[src/rtl/ext_pkg.sv]
// rtl/ext_pkg.sv - extension mode constants and pipe state encodings
package ext_pkg;

    localparam int EXTOP_W = 3;

    localparam logic [EXTOP_W-1:0] EXT_ZERO  = 3'b000;
    localparam logic [EXTOP_W-1:0] EXT_SIGN  = 3'b001;
    localparam logic [EXTOP_W-1:0] EXT_LUI   = 3'b010;
    localparam logic [EXTOP_W-1:0] EXT_BR    = 3'b011;
    localparam logic [EXTOP_W-1:0] EXT_JMP   = 3'b100;
    localparam logic [EXTOP_W-1:0] EXT_SHAMT = 3'b101;

    typedef enum logic [1:0] {
        EMPTY = 2'b00,
        ONE   = 2'b01,
        FULL  = 2'b10
    } state_t;

endpackage

[src/rtl/ext_core.sv]
// rtl/ext_core.sv - combinational immediate/offset/jump/shamt extender
module ext_core
    import ext_pkg::*;
#(
    parameter int DATA_W = 32,
    parameter int INS_W  = 32,
    parameter int IMM_W  = 16,
    parameter int JMP_W  = 26
) (
    input  logic [EXTOP_W-1:0] i_extop,
    input  logic [INS_W-1:0]   i_ins,
    input  logic [DATA_W-1:0]  i_pc,
    output logic [DATA_W-1:0]  o_value,
    output logic               o_err
);

    logic [IMM_W-1:0]   w_imm;
    logic [DATA_W-1:0]  w_sext;
    logic [2*IMM_W-1:0] w_lui;
    logic               w_unused;

    assign w_imm    = i_ins[IMM_W-1:0];
    assign w_sext   = {{(DATA_W-IMM_W){w_imm[IMM_W-1]}}, w_imm};
    assign w_lui    = {w_imm, {IMM_W{1'b0}}};
    assign w_unused = ^{i_pc[JMP_W+1:0], i_ins[INS_W-1:JMP_W]};

    always_comb begin
        o_value = '0;
        o_err   = 1'b0;
        case (i_extop)
            EXT_ZERO:  o_value = DATA_W'(w_imm);
            EXT_SIGN:  o_value = w_sext;
            EXT_LUI:   o_value = DATA_W'(w_lui);
            EXT_BR:    o_value = w_sext << 2;
            EXT_JMP:   o_value = {i_pc[DATA_W-1:JMP_W+2], i_ins[JMP_W-1:0], 2'b00};
            EXT_SHAMT: o_value = DATA_W'(i_ins[10:6]);
            default:   o_err   = 1'b1;
        endcase
    end

endmodule

[src/rtl/ext_pipe.sv]
// rtl/ext_pipe.sv - registered extender with valid/ready and 2-entry skid buffer
module ext_pipe
    import ext_pkg::*;
#(
    parameter int DATA_W = 32,
    parameter int INS_W  = 32,
    parameter int IMM_W  = 16,
    parameter int JMP_W  = 26
) (
    input  logic               clk,
    input  logic               reset,
    input  logic               flush,
    input  logic               in_valid,
    output logic               in_ready,
    input  logic [2:0]         in_extop,
    input  logic [INS_W-1:0]   in_ins,
    input  logic [DATA_W-1:0]  in_pc,
    output logic               out_valid,
    input  logic               out_ready,
    output logic [DATA_W-1:0]  out_ext,
    output logic               out_err
);

    state_t              r_state;
    logic                r_in_ready;
    logic                r_out_valid;
    logic [DATA_W-1:0]   r_main_ext;
    logic                r_main_err;
    logic [DATA_W-1:0]   r_skid_ext;
    logic                r_skid_err;

    logic [DATA_W-1:0]   w_ext;
    logic                w_err;
    logic                w_accept;
    logic                w_emit;

    ext_core #(
        .DATA_W (DATA_W),
        .INS_W  (INS_W),
        .IMM_W  (IMM_W),
        .JMP_W  (JMP_W)
    ) u_core (
        .i_extop (in_extop),
        .i_ins   (in_ins),
        .i_pc    (in_pc),
        .o_value (w_ext),
        .o_err   (w_err)
    );

    assign w_accept = in_valid & r_in_ready;
    assign w_emit   = r_out_valid & out_ready;

    // Outputs are held in r_main_* even when invalid, so a flush leaves the last value visible.
    always_ff @(posedge clk or posedge reset) begin
        if (reset) begin
            r_state     <= EMPTY;
            r_in_ready  <= 1'b1;
            r_out_valid <= 1'b0;
            r_main_ext  <= '0;
            r_main_err  <= 1'b0;
            r_skid_ext  <= '0;
            r_skid_err  <= 1'b0;
        end else if (flush) begin
            r_state     <= EMPTY;
            r_in_ready  <= 1'b1;
            r_out_valid <= 1'b0;
        end else begin
            case (r_state)
                EMPTY: begin
                    if (w_accept) begin
                        r_main_ext  <= w_ext;
                        r_main_err  <= w_err;
                        r_out_valid <= 1'b1;
                        r_state     <= ONE;
                    end
                end
                ONE: begin
                    if (w_accept && w_emit) begin
                        r_main_ext <= w_ext;
                        r_main_err <= w_err;
                    end else if (w_accept) begin
                        r_skid_ext <= w_ext;
                        r_skid_err <= w_err;
                        r_in_ready <= 1'b0;
                        r_state    <= FULL;
                    end else if (w_emit) begin
                        r_out_valid <= 1'b0;
                        r_state     <= EMPTY;
                    end
                end
                FULL: begin
                    if (w_emit) begin
                        r_main_ext <= r_skid_ext;
                        r_main_err <= r_skid_err;
                        r_in_ready <= 1'b1;
                        r_state    <= ONE;
                    end
                end
                default: begin
                    r_state     <= EMPTY;
                    r_in_ready  <= 1'b1;
                    r_out_valid <= 1'b0;
                end
            endcase
        end
    end

    assign in_ready  = r_in_ready;
    assign out_valid = r_out_valid;
    assign out_ext   = r_main_ext;
    assign out_err   = r_main_err;

    a_skid_implies_main: assert property (@(posedge clk) disable iff (reset)
        (r_state == FULL) |-> r_out_valid);

endmodule

[config.mk]
export PLATFORM = asap7
export DESIGN_NAME = ext_pipe
export DESIGN_NICKNAME = d
export VERILOG_FILES = /design/src/rtl/ext_pkg.sv /design/src/rtl/ext_core.sv /design/src/rtl/ext_pipe.sv
export SDC_FILE = /design/constraint.sdc
export NUM_CORES = 1
export LEC_CHECK = 0
export BUFFER_PORTS_ARGS = -buffer_cell BUFx2_ASAP7_75t_R
export CORE_MARGIN = 1.5
export CORE_UTILIZATION = 45
export CORNER = TC
export DETAILED_ROUTE_END_ITERATION = 10
export PLACE_DENSITY = 0.66
export SLEW_MARGIN = 20
export SYNTH_ARGS = -nofsm -noshare
export SYNTH_HDL_FRONTEND = slang
export SYNTH_HIERARCHICAL = 1
export SYNTH_MINIMUM_KEEP_SIZE = 0
export SYNTH_SLANG_ARGS = --single-unit
[constraint.sdc]
# times in ps, capacitances in fF
create_clock -name clk -period 416 [get_ports clk]
set_clock_uncertainty 20 [all_clocks]
set_input_delay 20.8 -clock clk [delete_from_list [all_inputs] [get_ports clk]]
set_output_delay 20.8 -clock clk [all_outputs]
set_load 2 [all_outputs]
==> impl_metrics.yaml, run 1 <==
timing:
  worstMarginPinSlew_ps: 230
  finalHoldViolCount: 0
  tns_ps: 0
  min_period_ps: 379
  setup_violations: 0
  timing.fmax_mhz: 2640
  post-route-period-util_pct: 91.1
  grt_setup_unrepaired: "false"
  relSlewSlack_pct: 28.3
  drv_slew: 0
logic_synthesis:
  ys_top_cells_by_area: "DFFASRHQNx1 (40%), AO33x2 (7.3%), OR3x1 (6.1%), AO21x1 (6.0%), OA21x2 (5.8%)"
  yosysTopAreaCellShare_pct: 40.4
  synth.top_cells.by_count: "INVx1 (75), DFFASRHQNx1 (70), OR3x1 (46), AO21x1 (45)"
  avgSynthCellArea_sq_um: 0.133
  synth_top_area_cell: "DFFASRHQNx1"
  synth_cell_types: 32
  ys_warn_count: 33
  synthCells: 495
  ys_ff_latch: 70
  ys_seq_area_share_pct: 40.4
  yosysMostFrequentCell: "INVx1"
  postSynth.asyncResetShare_pct: 100
  synth_ff_type: "DFFASRHQNx1"
  netlist_area_sq_um: 65.7
setup_path:
  cp.required_ps: 442
  crit_path_start_kind: "register"
  crit_type: "reg2reg"
  startpoint: "r_state[1]"
  r2r_setup_slack_ps: 37
  endpoint_kind: "register"
  crit-reg2reg-launch: "r_state[1]"
  critPathMaxFanout: 37
  arrival_ps: 405
floorplanning:
  initial_core_util_pct: 45.9
  die_h_microns: 15.1
  ios: 107
  coreArea_sq_um: 143
  die_w_microns: 15.1
  dieArea_sq_um: 227
  fp-row-count: 44
cts:
  cts_htree_levels: 3
  insertion_delay_ps: 64
  numCtsBuffers: 9
  cts_buffer_depth: 2
  clock-sinks: 70
  postCtsSetupRepairBufs: 0
  clockRootBuffer: "BUFx4"
  cts_tree: "done"
  path_clk_slew_ps: 24
global_routing:
  track_usage_pct: 9.10
  gr-usage-m2_pct: 19.9
  top_usage_layer: "M2"
  grt_pass1_vias: 4998
  grt.m3_usage_pct: 18.2
  m4_usage_pct: 2.79
  grt_overflow: 0
  grt_max_degree: 41
  grt_pass1_wl_mm: 2.62
detailed_routing:
  ant_nets: 0
  totalWireLength_mm: 1.68
  viasPerCell: 7.56
  drc: 0
  routed-via-count: 5345
  drt_iter0_drc: 168
  first_pass_iters: 4
  post_drt_wl_per_cell_microns: 2.38
power_and_ir_drop:
  powerDensity_mw_per_mm2: 10600
  clkPwrFrac_pct: 18.3
  leakagePower_nw: 52.7
  internal_power_w: 0.000528
  p_switching_w: 0.000270
  p_sw_share_pct: 33.9
  seq_power_share_pct: 40.6
  worst_ir_drop_vdd_uv: 2380
  power_frac_comb_pct: 41.1
finish:
  areaGrowthSynthToFinish_pct: 14.6
  drive_gt1_share_pct: 38.4
  nFillCells: 766
  ff_latch_area_sq_um: 26.5
  stdcell_count: 707
  n_antenna_cell: 0
  multi_input_area_sq_um: 30.8
  nets: 686
run_status:
  status: "finished clean"
placed_design:
  hpwlAfterDp_mm: 1.12
  dp_cells: 682
  place_congestion: 0.553
  io_buffers: 72
job:
  drv_cap: 0
min_path:
  hold_class: "in2async"
## sequential cells by signal, summed over array words and instances, names as in the netlist
register    cells
r_state         2
out_valid       1
r_skid_ext     32
r_skid_err      1
out_err         1
out_ext        32
in_ready        1
## cells in the final DEF, fill, tap and decap left out
cell type	count
BUFx2	81
INVx1	74
DFFASRHQNx1	70
TIEHIx1	70
OR3x1	46
AO21x1	45
OA21x2	37
AND2x2	36
OR4x1	34
AO33x2	33
AND3x1	25
AO221x2	13
BUFx4	9
AND4x1	6
BUFx3	6
AO221x1	5
BUFx6f	4
INVx3	3
INVx2	2
OAI21x1	2
INVx4	2
BUFx10	2
AND2x4	2
NOR2x2	2
NOR3x1	1
OR4x2	1
AND5x1	1
OA31x2	1
NAND2x1	1
AOI21x1	1
OR2x2	1
OA211x2	1
BUFx8	1
AND3x4	1
## metrics by stage
stage	total power (W)	area (sq um)	hold slack [ps]	util [%]	setup slack, ps
finish	0.000798	75.2	5.16	52.6	37.0
global route	0.000828	75.2	2.37	52.6	31.3
CTS	0.000800	75.2	4.26	52.6	44.0
detailed placement	0.000654	72.8	45.7	50.9	43.3
global placement	0.000651	72.8	47.4	50.9	48.4
floorplan	0.000590	68.7	21.8	-	107
## worst max-delay path, stage by stage (launching register included)
cell and delay, ps:
DFFASRHQNx1 66, INVx2 12, BUFx3 46, AND4x1 39, OAI21x1 105, AO33x2 61
## area by class of cell
class	count	share of cell area, %
Clock buffer	12	2.00
Clock inverter	4	0.426
Inverter	77	4.55
Multi-Input combinational cell	295	41.0
Sequential cell	70	35.3
Tap cell	88	3.41
Tie cell	70	4.07
Timing Repair Buffer	91	9.32
## power by group through the flow
stage                     clock network [W]  logic, W  registers, W
after floorplan                           0  0.000264      0.000326
after global placement                    0  0.000321      0.000330
after detailed placement                  0  0.000324      0.000330
after CTS                          0.000148  0.000328      0.000324
after global routing               0.000155  0.000345      0.000328
final                              0.000146  0.000328      0.000324
## layer usage
layer,vias to the layer above,routed length [microns]
M3,385,826
M6,0,0
M7,-,0
M4,70,170
M5,0,77
M1,1959,-
M2,2931,607
## path summary, 6_finish.rpt
| check | end | cells after the start |
|---|---|---|
| max in group asynchronous | r_skid_ext[0] | 5 |
| min in group clk | out_ext[20] | 4 |
| worst min register to register | r_skid_ext[21] | 2 |
| worst min-delay path | r_skid_ext[17] | 4 |
| worst max register to register | out_ext[10] | 5 |
| worst max-delay path | out_ext[10] | 5 |
## kinds of logic after synthesis
group | synth area share (%)
AO/OA/AOI/OAI | 24.4
other | 0.0666
buffers and inverters | 12.6
flip-flops | 40.4
AND/OR/NAND/NOR | 22.5
## timing repair
| action | CTS | global route |
|---|---|---|
| hold endpoints to repair | 42 | 0 |
| gates resized for setup | 0 | 0 |
| hold buffers | 9 | 0 |
No activity file was read; power rests on OpenSTA's default activity.
==> run 2: changes to the inputs <==
--- a/config.mk
+++ b/config.mk
@@ -14,6 +14,4 @@
 export SLEW_MARGIN = 20
 export SYNTH_ARGS = -nofsm -noshare
 export SYNTH_HDL_FRONTEND = slang
-export SYNTH_HIERARCHICAL = 1
-export SYNTH_MINIMUM_KEEP_SIZE = 0
 export SYNTH_SLANG_ARGS = --single-unit
==> impl_metrics.yaml, run 2 <==
logic_synthesis:
  synth_top_area_cell: "DFFASRHQNx1"
  postSynth.asyncResetShare_pct: 100
  synth.top_cells.by_count: "DFFASRHQNx1 (70), INVx1 (67), OA21x2 (36), AND3x1 (30)"
  ys_warn_count: 1
  synth_ff_type: "DFFASRHQNx1"
  synthCells: 431
  ys_ff_latch: 70
  netlist_area_sq_um: 62.5
  yosysTopAreaCellShare_pct: 42.5
  synth_cell_types: 32
  ys_top_cells_by_area: "DFFASRHQNx1 (42%), AOI211x1 (7.3%), AO22x2 (6.1%), OA21x2 (5.9%), AO221x1 (5.6%)"
  yosysMostFrequentCell: "DFFASRHQNx1"
  avgSynthCellArea_sq_um: 0.145
  ys_seq_area_share_pct: 42.5
power_and_ir_drop:
  powerDensity_mw_per_mm2: 9650
  leakagePower_nw: 51.7
  worst_ir_drop_vdd_uv: 3430
setup_path:
  critPathMaxFanout: 34
  arrival_ps: 364
  worstPathCellList: "INVx4 > OR4x1 > OA21x2 > AO21x1 > OAI22x1"
  slowest_stage: "DFFASRHQNx1"
  critPathBufInv: 1
  crit_path_start_kind: "register"
  r2r_setup_slack_ps: 80
  crit_family: "compound AO/OA/AOI/OAI gates"
  endpoint_kind: "register"
  slowest_delay_ps: 81
  crit_type: "reg2reg"
  cp.required_ps: 444
floorplanning:
  fp-row-count: 43
  initial_core_util_pct: 45.7
  die_w_microns: 14.8
  dieArea_sq_um: 219
  coreArea_sq_um: 137
  die_h_microns: 14.8
  ios: 107
min_path:
  hold_class: "in2reg"
detailed_routing:
  first_pass_iters: 4
  viasPerCell: 7.20
  totalWireLength_mm: 1.56
  drt-m2-wl_microns: 525
  drt_iter0_drc: 133
  routed-via-count: 5088
  post_drt_wl_per_cell_microns: 2.21
  wl_m3_microns: 798
  drc: 0
  dr_wl_m4_microns: 166
  ant_nets: 0
placed_design:
  place_congestion: 0.542
  io_buffers: 72
  hpwlAfterDp_mm: 1.03
timing:
  drv_slew: 0
  min_period_ps: 336
  tns_ps: 0
  setup_violations: 0
  worstMarginPinSlew_ps: 151
  timing.fmax_mhz: 2970
  finalHoldViolCount: 0
  relSlewSlack_pct: 53.0
  grt_setup_unrepaired: "false"
  post-route-period-util_pct: 80.8
cts:
  cts_htree_levels: 3
  numCtsBuffers: 9
  cts_resized: 0
  path_clk_slew_ps: 24
  cts_tree: "done"
  insertion_delay_ps: 64
  cts_buffer_depth: 2
  clockRootBuffer: "BUFx4"
  clock-sinks: 70
  postCtsHoldBufs: 54
  postCtsSetupRepairBufs: 0
global_routing:
  grt_max_degree: 45
  m4_usage_pct: 2.02
  grt_overflow: 0
  top_usage_layer: "M2"
  grt.m3_usage_pct: 18.7
  track_usage_pct: 8.87
  grt_pass1_vias: 4737
  gr-usage-m2_pct: 19.1
  grt_pass1_wl_mm: 2.44
job:
  drv_cap: 0
finish:
  ff_latch_area_sq_um: 26.5
  nets: 688
  areaGrowthSynthToFinish_pct: 23.4
  final_common_cell: "BUFx2"
  mostFrequentLayoutCells: "BUFx2 (135), DFFASRHQNx1 (70), TIEHIx1 (70), INVx1 (66), OA21x2 (36)"
  utilization_pct: 56.4
  multi_input_area_sq_um: 29.3
  nFillCells: 738
  drive_gt1_share_pct: 39.5
  n_antenna_cell: 0
run_status:
  status: "finished clean"
-- run 2: cell types whose count changed after synthesis, sizes merged, moves of 14 or more --
| cell | delta |
|---|---|
| AND2 | -27 |
| AO21 | -31 |
| AO22 | +29 |
| AO33 | -33 |
| AOI211 | +26 |
| BUF | -15 |
| NAND2 | +14 |
| OR3 | -37 |
-- run 2: layout make-up --
type                    count  share of cell area [%]
clock inverters             1                  0.0945
well taps                  86                    3.25
flip-flops and latches     70                    34.4
inverters                  70                    4.10
repair buffers            142                    13.7
clock buffers              15                    2.44
tie cells                  70                    3.97
multi-input cells         253                    38.0
-- run 2: kinds of logic (layout without fill, tap and decap cells) --
family | after synthesis | count (layout) | share of synthesized area, %
simple gates | 97 | 97 | 14.3
compound gates | 156 | 156 | 32.6
other cells | 1 | 70 | 0.0700
buf+inv | 107 | 228 | 10.5
flops | 70 | 70 | 42.5
-- run 2: path summary, 6_finish.rpt --
| path | start | to | cells after the start |
|---|---|---|---|
| worst max-delay path | r_state[1] | out_ext[16] | 5 |
| worst min register to register | out_ext[0] | out_ext[0] | 1 |
| worst min-delay path | in_ins[12] | out_ext[14] | 4 |
| min in group asynchronous | reset | r_skid_ext[4] | 5 |
| worst max register to register | r_state[1] | out_ext[16] | 5 |
| max in group asynchronous | reset | r_skid_ext[2] | 6 |
-- run 2: where the power goes --
group	switching [W]	internal, W	leakage (nW)
clock	0.0000717	0.0000844	2.52
combinational	0.000128	0.000136	37.2
sequential	0.0000421	0.000282	12.0
total	0.000242	0.000503	51.7
-- run 2: metal layers --
layer  vias to the layer above  share of wire [%]
M1                        1862                  -
M2                        2766                 34
M3                         384                 51
M4                          74                 11
M5                           2                4.7
M6                           0                  0
M7                           -                  0
-- run 2: tightest hold or removal path: stages --
cell     delay, ps
BUFx2           15
BUFx2           21
AO221x1         24
AO22x2          20
-- run 2: through the flow --
stage               total power (W)  hold WS, ps  area (sq um)  setup WS (ps)  instances
floorplan                  0.000526         15.1          65.5            107        500
global placement           0.000576         20.5          70.7           87.0        630
detailed placement         0.000580         19.7          70.7           83.2        630
CTS                        0.000745      0.00368          76.6           84.6        700
global route               0.000771        0.849          77.1           65.7        707
finish                     0.000745         2.20          77.1           79.7        707
==> run 3: changes to the inputs <==
==> constraint.sdc (replaced) <==
# times in ps, capacitances in fF
create_clock -name clk -period 320 [get_ports clk]
set_clock_uncertainty 20 [all_clocks]
set_input_delay 16 -clock clk [delete_from_list [all_inputs] [get_ports clk]]
set_output_delay 16 -clock clk [all_outputs]
set_load 2 [all_outputs]
==> impl_metrics.yaml, run 3 (synthesis gave the netlist of run 2 again) <==
detailed_routing:
  first_pass_iters: 4
  routed-via-count: 5124
  drc: 0
  post_drt_wl_per_cell_microns: 2.10
  drt_iter0_drc: 164
  totalWireLength_mm: 1.52
  viasPerCell: 7.07
  ant_nets: 0
setup_path:
  slowest_stage: "DFFASRHQNx1"
  critPathBufInv: 2
  reg2reg_depth: 6
  critPathMaxFanout: 40
  crit_family: "simple AND/OR/NAND/NOR gates"
  worst_r2r_endpoint: "r_skid_ext[7]"
  r2r_setup_slack_ps: 10
  startpoint: "r_state[1]"
  slowest_delay_ps: 75
  crit_type: "reg2reg"
  crit_path_start_kind: "register"
  arrival_ps: 347
  cp.required_ps: 357
  endpoint_kind: "register"
  worstPathCellList: "INVx4 > OR4x1 > OR2x6 > AO221x1 > BUFx2 > OA21x2"
  cp.depth: 6
  crit_end: "r_skid_ext[7]"
  crit-reg2reg-launch: "r_state[1]"
power_and_ir_drop:
  clkPwrFrac_pct: 18.8
  powerDensity_mw_per_mm2: 12100
  seq_power_share_pct: 44.6
  power_w: 0.000947
  p_switching_w: 0.000307
  internal_power_w: 0.000640
  leakagePower_nw: 53.5
  power_frac_comb_pct: 36.6
  worst_ir_drop_vdd_uv: 4250
  p_sw_share_pct: 32.4
floorplanning:
  initial_core_util_pct: 45.7
  coreArea_sq_um: 137
  die_h_microns: 14.8
  dieArea_sq_um: 219
  die_w_microns: 14.8
  fp-row-count: 43
  ios: 107
timing:
  drv_slew: 0
  setup_violations: 0
  finalHoldViolCount: 0
  setup_slack_ps: 10.4
  worstMarginPinSlew_ps: 115
  grt_setup_unrepaired: "false"
  min_period_ps: 310
  post-route-period-util_pct: 96.7
  tns_ps: 0
  relSlewSlack_pct: 64.1
  timing.fmax_mhz: 3230
placed_design:
  io_buffers: 72
  dp_cells: 638
  place_ws_ps: 25.0
  hpwlAfterDp_mm: 1.03
  place_congestion: 0.536
global_routing:
  grt_overflow: 0
  grt_pass1_wl_mm: 2.37
  track_usage_pct: 8.59
  grt_max_degree: 41
  grt_pass1_vias: 4715
finish:
  drive_gt1_share_pct: 41.2
  multi_input_area_sq_um: 29.3
  mostFrequentLayoutCells: "BUFx2 (146), DFFASRHQNx1 (70), TIEHIx1 (70), INVx1 (66), OA21x2 (36)"
  nets: 707
  final_common_cell: "BUFx2"
  nFillCells: 738
  stdcell_count: 725
  n_antenna_cell: 0
  areaGrowthSynthToFinish_pct: 25.6
  utilization_pct: 57.4
  ff_latch_area_sq_um: 26.5
cts:
  numCtsBuffers: 9
  cts_htree_levels: 3
  clock-sinks: 70
  cts_tree: "done"
  cts_buffer_depth: 2
  path_clk_slew_ps: 20
  clockRootBuffer: "BUFx4"
  insertion_delay_ps: 63
min_path:
  hold_class: "in2reg"
  hold_path_depth: 4
job:
  drv_cap: 0
run_status:
  status: "finished clean"
[run 3: cell types whose count changed in the layout (fill, tap and decap cells not counted)]
cell / before / now
BUFx10: 4 / 1
BUFx2: 135 / 146
BUFx3: 7 / 14
BUFx6f: 2 / 4
INVx3: 2 / 1
BUFx8: 0 / 2
[run 3: final cells by class]
class,count,area share [%]
clock buffers,15,2.15
multi-input cells,253,37.3
flip-flops and latches,70,33.8
well taps,86,3.19
repair buffers,161,15.6
tie cells,70,3.90
inverters,70,4.03
[run 3: what timing repair did]
| item | 4_1_cts | 5_1_grt |
|---|---|---|
| setup buffers | 0 | 1 |
| hold endpoints to repair | 65 | 10 |
| gates resized for setup | 0 | 0 |
| endpoints found under the setup margin | 0 | 6 |
| hold buffers | 62 | 9 |
[run 3: worst min-delay path by stage]
stage | start | slack (ps) | to
after floorplan | out_ready | 10 | r_state[1]
after global placement | flush | 16 | out_valid
after detailed placement | flush | 16 | out_valid
after CTS | in_ins[6] | 0.5 | out_ext[6]
after global routing | in_ins[7] | 0.1 | out_ext[9]
final | in_ins[20] | 4 | r_skid_ext[22]
[run 3: stage by stage]
| step | hold slack, ps | instance area (sq um) |
|---|---|---|
| after floorplan | 10.3 | 65.5 |
| after global placement | 15.6 | 71.6 |
| after detailed placement | 15.7 | 71.6 |
| after CTS | 0.546 | 77.8 |
| after global routing | 0.128 | 78.5 |
| final | 4.02 | 78.5 |
[run 3: worst register-to-register path, delay by kind of cell, from the launching register on]
kind	cells	stage delay, ps
simple gates	2	104
flops	1	75
compound gates	2	67
buf+inv	2	39
[run 3: layer usage]
layer	wire length (microns)	track usage (%)	share of wire, %
M3	784	18.0	51
M7	0	0	0
M5	71	3.03	4.7
M4	140	2.28	9.2
M6	0	0	0
M2	527	18.5	35
[run 3: power by group through the flow]
stage | combinational [W] | clock (W) | sequential [W]
2_1_floorplan | 0.000261 | 0 | 0.000422
3_3_place_gp | 0.000326 | 0 | 0.000427
3_5_place_dp | 0.000330 | 0 | 0.000428
4_1_cts | 0.000345 | 0.000181 | 0.000422
5_1_grt | 0.000365 | 0.000190 | 0.000427
6_report | 0.000347 | 0.000178 | 0.000422
